===== config.mk =====
export PLATFORM = ihp-sg13g2
export DESIGN_NAME = uart_tx_arbiter
export DESIGN_NICKNAME = d
export VERILOG_FILES = /design/src/rtl/uart_tx_arbiter.sv
export SDC_FILE = /design/constraint.sdc
export NUM_CORES = 1
export LEC_CHECK = 0
export ABC_AREA = 1
export BUFFER_PORTS_ARGS = -buffer_cell sg13g2_buf_2
export CORE_MARGIN = 20
export CORE_UTILIZATION = 49
export CTS_CLUSTER_DIAMETER = 50
export DETAILED_ROUTE_END_ITERATION = 8
export PLACE_DENSITY = 0.88
export SYNTH_ARGS = -nofsm -noshare
export SYNTH_HDL_FRONTEND = slang
export SYNTH_SLANG_ARGS = --single-unit

===== constraint.sdc =====
create_clock -name clk -period 0.9 [get_ports clk]
set_clock_uncertainty 0.05 [all_clocks]
set_input_delay 0.09 -clock clk [delete_from_list [all_inputs] [get_ports clk]]
set_output_delay 0.09 -clock clk [all_outputs]
set_load 0.01 [all_outputs]

===== src/rtl/uart_tx_arbiter.sv =====
// Two-requester UART transmitter: round-robin grant between valid/ready ports,
// then a tick-paced 8N1-style frame (start, data LSB-first, stop) on tx.
module uart_tx_arbiter #(
  parameter int DATA_W    = 8,
  parameter int STOP_BITS = 1
) (
  input  logic              clk,
  input  logic              rst,
  input  logic              tick,
  input  logic              req0_valid,
  input  logic [DATA_W-1:0] req0_data,
  output logic              req0_ready,
  input  logic              req1_valid,
  input  logic [DATA_W-1:0] req1_data,
  output logic              req1_ready,
  output logic              tx,
  output logic              busy,
  output logic              grant_id,
  output logic              frame_done
);

  localparam int CNT_W = (DATA_W > 1) ? $clog2(DATA_W) : 1;
  localparam logic [CNT_W-1:0] LAST_BIT = CNT_W'(DATA_W - 1);
  localparam logic LAST_STOP = 1'(STOP_BITS - 1);

  typedef enum logic [2:0] {IDLE, SYNC, START, DATA, STOP} state_e;

  state_e            state_q, state_d;
  logic              rr_q, rr_d;
  logic [DATA_W-1:0] shift_q, shift_d;
  logic [CNT_W-1:0]  bit_cnt_q, bit_cnt_d;
  logic              stop_cnt_q, stop_cnt_d;
  logic              tx_q, tx_d;
  logic              grant_id_q, grant_id_d;
  logic              frame_done_q, frame_done_d;

  logic any_valid;
  logic winner;
  logic can_accept;

  // Handshake: a byte moves when reqK_valid && reqK_ready; ready is a pure
  // function of registered state and the current valids, never of data.
  // The frame_done cycle still belongs to the finished frame, so no grant then.
  always_comb begin
    any_valid  = req0_valid | req1_valid;
    winner     = (req0_valid && req1_valid) ? rr_q : req1_valid;
    can_accept = (state_q == IDLE) && !frame_done_q && any_valid;
  end

  assign req0_ready = can_accept && !winner;
  assign req1_ready = can_accept && winner;

  always_comb begin
    state_d      = state_q;
    rr_d         = rr_q;
    shift_d      = shift_q;
    bit_cnt_d    = bit_cnt_q;
    stop_cnt_d   = stop_cnt_q;
    tx_d         = tx_q;
    grant_id_d   = grant_id_q;
    frame_done_d = 1'b0;
    unique case (state_q)
      IDLE: begin
        if (can_accept) begin
          shift_d    = winner ? req1_data : req0_data;
          grant_id_d = winner;
          state_d    = SYNC;
        end
      end
      // Waiting for a tick here keeps the start bit a full bit period wide.
      SYNC: begin
        if (tick) begin
          state_d = START;
          tx_d    = 1'b0;
        end
      end
      START: begin
        if (tick) begin
          state_d   = DATA;
          tx_d      = shift_q[0];
          bit_cnt_d = '0;
        end
      end
      DATA: begin
        if (tick) begin
          if (bit_cnt_q == LAST_BIT) begin
            state_d    = STOP;
            tx_d       = 1'b1;
            stop_cnt_d = 1'b0;
          end else begin
            shift_d   = shift_q >> 1;
            tx_d      = shift_q[1];
            bit_cnt_d = bit_cnt_q + CNT_W'(1);
          end
        end
      end
      STOP: begin
        if (tick) begin
          if (stop_cnt_q == LAST_STOP) begin
            state_d      = IDLE;
            frame_done_d = 1'b1;
            rr_d         = ~grant_id_q;
          end else begin
            stop_cnt_d = stop_cnt_q + 1'b1;
          end
        end
      end
      default: state_d = IDLE;
    endcase
  end

  always_ff @(posedge clk or posedge rst) begin
    if (rst) begin
      state_q      <= IDLE;
      rr_q         <= 1'b0;
      shift_q      <= '0;
      bit_cnt_q    <= '0;
      stop_cnt_q   <= 1'b0;
      tx_q         <= 1'b1;
      grant_id_q   <= 1'b0;
      frame_done_q <= 1'b0;
    end else begin
      state_q      <= state_d;
      rr_q         <= rr_d;
      shift_q      <= shift_d;
      bit_cnt_q    <= bit_cnt_d;
      stop_cnt_q   <= stop_cnt_d;
      tx_q         <= tx_d;
      grant_id_q   <= grant_id_d;
      frame_done_q <= frame_done_d;
    end
  end

  assign tx         = tx_q;
  assign busy       = (state_q != IDLE) || frame_done_q;
  assign grant_id   = grant_id_q;
  assign frame_done = frame_done_q;

endmodule


; ---- Word level (Yosys, flattened, before mapping)
; Index checks and enable logic that the tools add are counted.
; W data, S select, Z words.
[totals]
ff_bits = 19
inputBits = 21
out_inout_bits = 6
wordCells = 78
[op_classes]
add_sub_neg = 2
eq_ne = 13
mux = 31
bitwise_logic = 3
n_reduce_logical = 21
[op_table]
columns = operator, count
row1 = $mux W8, 4
row2 = $mux W3, 10
row3 = $ne A2 B2 Y1 const B, 8
row4 = $pmux W8 S2, 1
row5 = $reduce_and A4 Y1, 4
row6 = $pmux W3 S5, 1
row7 = $mux W1, 12
row8 = $reduce_and A7 Y1, 1
row9 = $eq A3 B2 Y1 const B, 2
row10 = $eq A3 B3 Y1 const B, 2
row11 = $pmux W3 S2, 1
row12 = $reduce_bool A2 Y1, 3
row13 = $reduce_bool A3 Y1, 2
row14 = $logic_and A1 B1 Y1, 5
row15 = $add A3 B1 Y3 const B, 1
row16 = $eq A3 B1 Y1 const B, 1
row17 = $logic_not A3 Y1, 1
row18 = $pmux W1 S3, 1
row19 = $reduce_and A3 Y1, 1
row20 = $logic_not A1 Y1, 2
row21 = $not A1 Y1, 2
row22 = $pmux W1 S2, 1
row23 = $reduce_and A2 Y1, 1
row24 = $add A1 B1 Y1 const B, 1
row25 = other kinds (2), 2

; ---- Logic depth before layout (Yosys ltp)
; Gate-level depths: netlist (run 1).
[depth]
ltp_word = 5
mapped_depth = 9
depth_no_buf = 9

; ---- Least setup slack after synthesis (run 1)
; Ideal clock, no wire load.
[synth_path]
kind = register to register
start = register bit_cnt_q[0]
end = register shift_q[7]
setup_ps = 119
t_arrival_ps = 843
required_time_ps = 731
path_slack_ps = -112
stages_incl_launch_ff = 8
n_path_buf = 0
period_less_slack_ps = 1012
cell_sequence = dfrbpq_1 nand2_1 o21ai_1 nand2_2 nand2_2 inv_4 nand2_1 nand2_1
[synth_between]
elab_chain_cells = 3
[synth_rtl]
columns = item, line
row1 = from (decl), 31  ; logic [CNT_W-1:0] bit_cnt_q, bit_cnt_d;
row2 = from (signal assigned), 126  ; bit_cnt_q <= bit_cnt_d;
row3 = $eq A3 B3 Y1, 86  ; if (bit_cnt_q == LAST_BIT) begin
row4 = $ne A2 B2 Y1 (no source line), -
row5 = $reduce_and A4 Y1 (no source line), -
row6 = to (signal assigned), 125  ; shift_q <= shift_d;
row7 = to (decl), 30  ; logic [DATA_W-1:0] shift_q, shift_d;
; Every way passes these cells.
; A chain may end at the register's enable or synchronous reset.

; ---- Worst setup path in the final report (run 1)
[layout_path]
start = register state_q[1]
end = output req1_ready
[layout_between]
elab_chain_cells = 4
[layout_rtl]
columns = item, line
row1 = from (decl), 28  ; state_e state_q, state_d;
row2 = from (signal assigned), 123  ; state_q <= state_d;
row3 = $logic_not A3 Y1, 47  ; can_accept = (state_q == IDLE) && !frame_done_q && any_valid;
row4 = $logic_and A1 B1 Y1 (2 in a row), 47
row5 = $logic_and A1 B1 Y1, 51  ; assign req1_ready = can_accept && winner;
row6 = to (decl), 15  ; output logic req1_ready,
; Every way passes these cells.

==> metrics, run 1 <==
Worst path most repeated cell=buf_2; WL final=4.69 mm; Cell Area, Synth=1950 um^2; RSZ-0062 raised after global routing=true; startpoint types=flip-flop; worst-path maximum fanout=3; Avg Inst Size Synth=12.9 um^2; Static Leak=0.0711 uW; H-tree lvl count=2; Seq/Total Area, Yosys=45.3%; Synth top area share=45.3%; clock slew at reported path FFs=0.06 ns; WL/cell=20.5 um; first-pass GRT wire length=7.29 mm; GR Overflow Total=0; critical path endpoint category=output pin; share of cells above drive strength 1=34.9%; Worst-Skew Late Latency=0.19 ns; worst path cell trace=nor2_2 -> nand2_2 -> buf_2 -> inv_2 -> nand2_2 -> buf_2 -> nor2_2 -> buf_2; hpwl dp=3.37 mm; pre-CTS setup slack=-0.148 ns; # hold bufs at CTS=0; post-synthesis cell type count=19; CTS Sinks=18; FMAX=0.931 GHz; post-synth top area cell=dfrbpq_1; routed via count=1259; CTS buffer count=5; post-synthesis cell count=151; max incr delay on CP=0.21 ns; status=finished, violations left; Max-slew headroom=90.7%; minimum clock period=1.07 ns; setup ws final=-0.174 ns; Critical Path RT=0.76 ns; GR Util All Layers=6.18%; fin. max-slew vios=0; Tcrit/Tclk final=119%; Hold WC Path Type=input port to flip-flop; Ant. Diodes=0; WP data arrival=0.93 ns; setup violators final=19; IO Pins=27; Slowest cell on crit path=dfrbpq_2; Setup CP Type=flip-flop to output pin; Rows=15; Max Cap Viol=0; top cells by area, synth=dfrbpq_1 (45%), nand2_1 (21%), nand2b_1 (7.0%), nand3_1 (4.7%), inv_1 (3.9%); initial antenna violation count=0; nets=250; Worst Path Buf+Inv=4; Post-DRT Antenna Nets=0; max-fanout violation count=0; Initial Util=54.7%; Die X=103 um; worst slew pin tran=0.234 ns; yosys warns=1; Root Buffer Master=buf_2; DIE AREA=10600 um^2; syn_nets=172; Main synth FF type=dfrbpq_1; most numerous cell in the Yosys netlist=nand2_1; largest net degree at the start of global routing=9; vias in the first global route=1212; drt pass-1 iters=4; Clock Tree Buf Depth=2; Fin. Hold Viols=0; Via-to-Cell Ratio=5.50; tap cells=0; P per Cell Area=1510 nW/um^2; Placeable Area=3570 um^2; CTS tree=done; Synth top cells by count=nand2_1 (56), dfrbpq_1 (18), nand2b_1 (15), inv_1 (14); power consumption=4200 uW; cell family with most CP delay=buffers and inverters; Layout area overhead=43.1%; #FFs+latches synth=18; GPL Wtd Cong=0.555; maximum vdd ir drop=30400 uV; failing checks=negative setup slack; Die H=103 um; number of I/O port buffers=26; Initial DRC Count=105; drt drc=0
==> layer usage <==
metal   routed length, um  track usage [%]  share of wire, %  vias to the layer above
Metal5                  1                0             0.021                        -
Metal4                370            0.545               7.9                        2
Metal1                  -                -                 -                      646
Metal2               2510             17.0                53                      550
Metal3               1810             8.44                39                       61
==> kinds of logic (layout without fill, tap and decap cells) <==
family | Yosys count | in the layout | synth area share (%)
AO/OA/AOI/OAI | 11 | 11 | 5.59
XOR/XNOR | 1 | 1 | 0.745
buffers and inverters | 17 | 95 | 5.21
flip-flops | 18 | 18 | 45.3
AND/OR/NAND/NOR | 104 | 104 | 43.2
==> flip-flops by register name, summed over array words and instances, names as in the netlist <==
register,flops
rr_q,1
tx,1
bit_cnt_q,3
shift_q,8
frame_done,1
state_q,3
grant_id,1
==> tightest hold or removal path, cell delays in order <==
cell,delay (ns)
buf_2,0.06
inv_1,0.03
a21oi_1,0.05
nand2_1,0.03
nand2_1,0.04
==> final cells by class <==
cell class,count,area [um^2]
clock buffers,5,45.4
inverters,15,98.0
repair buffers,73,702
clock inverters,2,10.9
multi-input cells,116,1040
fillers,153,777
flip-flops and latches,18,891
==> stage by stage <==
| stage | hold slack [ns] | cells | utilization [%] | instance area (um^2) | TNS (ns) |
|---|---|---|---|---|---|
| after floorplan | 0.207 | 151 | - | 1960 | -1.10 |
| after global placement | 0.220 | 207 | 68.7 | 2450 | -0.727 |
| after detailed placement | 0.228 | 207 | 68.7 | 2450 | -1.46 |
| after CTS | 0.0762 | 220 | 74.6 | 2660 | -1.37 |
| after global routing | 0.0849 | 229 | 78.2 | 2790 | -3.68 |
| final | 0.0825 | 229 | 78.2 | 2790 | -2.20 |
==> worst paths after layout <==
| check | startpoint | end | slack, ns | depth (start not counted) |
|---|---|---|---|---|
| setup / recovery | state_q[1]$_DFFE_PP0P_ | req1_ready | -0.17 | 8 |
| hold / removal | req1_data[7] | shift_q[7]$_DFFE_PP0P_ | 0.08 | 5 |
| hold reg to reg | shift_q[4]$_DFFE_PP0P_ | shift_q[4]$_DFFE_PP0P_ | 0.25 | 2 |
| setup reg to reg | state_q[2]$_DFFE_PP0P_ | bit_cnt_q[2]$_DFFE_PP0P_ | -0.17 | 7 |
| min in group asynchronous | rst | shift_q[2]$_DFFE_PP0P_ | 0.09 | 2 |
| max in group asynchronous | rst | tx$_DFFE_PP1P_ | 0.40 | 3 |
==> power by group <==
part           internal [uW]  switching (uW)
logic                   1020            1120
clock network            117             184
registers               1620             139
total                   2770            1440
==> timing repair <==
| action | CTS | global route |
|---|---|---|
| setup endpoints to repair | 19 | 20 |
| setup buffers | 6 | 11 |
| pin swaps | 8 | 11 |
| resized for setup | 25 | 13 |
==> layout by cell type (no fill, tap or decap), types with 4 or more instances in the layout <==
master / instances
nand2_2: 13
inv_1: 12
dfrbpq_1: 13
nor2_1: 4
buf_1: 33
nand3_1: 10
dfrbpq_2: 5
nand2b_1: 15
nor2_2: 7
buf_8: 4
buf_2: 39
nand4_1: 4
nand2_1: 46
o21ai_1: 4
Note: power is estimated with default switching activity, not from simulation.
==> run 2, diff against run 1 <==
Settings changed: ABC_CLOCK_PERIOD_IN_PS set to 900, REMOVE_ABC_BUFFERS set to 1.
==> metrics, run 2 (synthesis results as in run 1) <==
WL/cell=20.0 um; tap cells=0; Critical Path Source=state_q[1]$_DFFE_PP0P_; GPL Wtd Cong=0.541; GR Overflow Total=0; Rows=15; setup ws final=-0.234 ns; Ant. Diodes=0; IO Pins=27; startpoint types=flip-flop; CTS buffer count=5; Fin. Hold Viols=0; setup violators final=20; drt pass-1 iters=4; number of I/O port buffers=26; Most flops, register=shift_q; Die X=103 um; Critical Path RT=0.94 ns; initial antenna violation count=0; Layout area overhead=39.4%; fillers=172; WL final=4.53 mm; Max-slew headroom=93.9%; final instance area=2720 um^2; WP data arrival=1.17 ns; drt drc=0; reg2reg start=state_q[1]$_DFFE_PP0P_; Worst Reg-to-Reg Cells=10; Reg2Reg Setup Slack=-0.23 ns; routed via count=1214; Clock Tree Buf Depth=2; max FFs per register=8; Placeable Area=3570 um^2; Max Cap Viol=0; Post-DRT Antenna Nets=0; Hold WC Path Type=input port to flip-flop; clock slew at reported path FFs=0.07 ns; hpwl dp=3.40 mm; Static Leak=0.0703 uW; Die H=103 um; Tcrit/Tclk final=126%; Top Registers=shift_q: 8 flops, bit_cnt_q: 3 flops, state_q: 3 flops; Slowest cell on crit path=dfrbpq_2; FMAX=0.882 GHz; Post-Route Utilization=76.2%; CTS Sinks=18; nets=247; Setup CP Type=flip-flop to flip-flop; DIE AREA=10600 um^2; RSZ-0062 raised after global routing=true; Worst-Skew Late Latency=0.19 ns; Worst R2R End=shift_q[0]$_DFFE_PP0P_; worst-path maximum fanout=8; fin. max-slew vios=0; worst path cell trace=buf_2 -> nand2_2 -> nor2_2 -> buf_1 -> buf_8 -> buf_4 -> nand2_1 -> nand2_1 -> nand2_1 -> nand2_1; H-tree lvl count=2; hold depth=5; Initial DRC Count=60; failing checks=negative setup slack; Worst path most repeated cell=nand2_1; commonest non-fill, non-tap cell in the layout=nand2_1; worst slew pin tran=0.154 ns; first-pass GRT wire length=7.31 mm; highest-count cells in the layout ignoring fill and taps=nand2_1 (39), buf_2 (38), buf_1 (33); Via-to-Cell Ratio=5.37; largest net degree at the start of global routing=9; max-fanout violation count=0; share of cells above drive strength 1=35.0%; critical path endpoint category=flip-flop; maximum vdd ir drop=14200 uV; P per Cell Area=1540 nW/um^2; Root Buffer Master=buf_2; vias in the first global route=1157; hold wc startpoint=req1_data[7]; status=finished, violations left; GR Util All Layers=6.12%; CTS tree=done; Initial Util=54.7%; Hold Path End=shift_q[7]$_DFFE_PP0P_; placed cell area=2400 um^2; max incr delay on CP=0.20 ns; minimum clock period=1.13 ns
==> run 2: cell types whose count changed in the layout (fill, tap and decap cells not counted), moves of 2 or more <==
cell	before	now
nand2_2	13	20
nor2_1	4	6
dfrbpq_2	5	3
nand2_1	46	39
nor2_2	7	5
dfrbpq_1	13	15
==> run 2: per-layer routing <==
metal | vias up | routed length, um | global-route usage [%]
Metal3 | 39 | 1660 | 7.59
Metal5 | - | 0 | 0
Metal1 | 638 | - | -
Metal4 | 0 | 208 | 0.0455
Metal2 | 537 | 2670 | 18.3
==> run 2: final cells by class <==
class                           instances  area [um^2]  share of cell area, %
Multi-Input combinational cell        116         1050                   38.8
Clock inverter                          2         10.9                  0.401
Sequential cell                        18          887                   32.7
Clock buffer                            5         45.4                   1.67
Inverter                               15         94.3                   3.47
Timing Repair Buffer                   70          624                   23.0
==> run 2: worst max path at each step <==
stage | end | slack, ns
6_report | shift_q[0]$_DFFE_PP0P_ | -0.23
5_1_grt | shift_q[1]$_DFFE_PP0P_ | -0.30
4_1_cts | bit_cnt_q[0]$_DFFE_PP0P_ | -0.15
3_5_place_dp | shift_q[0]$_DFFE_PP0P_ | -0.13
3_3_place_gp | shift_q[3]$_DFFE_PP0P_ | -0.06
2_1_floorplan | shift_q[7]$_DFFE_PP0P_ | -0.23
==> run 2: metrics by stage <==
step | hold WS, ns | setup TNS (ns) | total power [uW] | instances | worst slack, ns
2_1_floorplan | 0.207 | -2.88 | 2680 | 149 | -0.232
3_3_place_gp | 0.225 | -0.760 | 3240 | 205 | -0.0601
3_5_place_dp | 0.235 | -1.57 | 3340 | 205 | -0.127
4_1_cts | 0.0911 | -2.22 | 3940 | 223 | -0.152
5_1_grt | 0.111 | -4.59 | 4480 | 226 | -0.298
6_report | 0.108 | -3.30 | 4200 | 226 | -0.234
==> run 2: power by group <==
group,total [uW],internal (uW),switching (uW)
clock,300,117,183
sequential,1770,1620,150
combinational,2130,992,1130
==> run 2: worst max-delay path: cells and delay by family, from the launching register on <==
family / cells / cell delay, ns
buffers and inverters: 4 / 0.40
flip-flops: 1 / 0.20
AND/OR/NAND/NOR: 6 / 0.38
==> run 2: timing repair <==
item,in CTS,in global routing
hold buffers,0,0
pin swaps,9,11
setup endpoints to repair,20,20
resized for setup,23,15
setup buffers,13,3
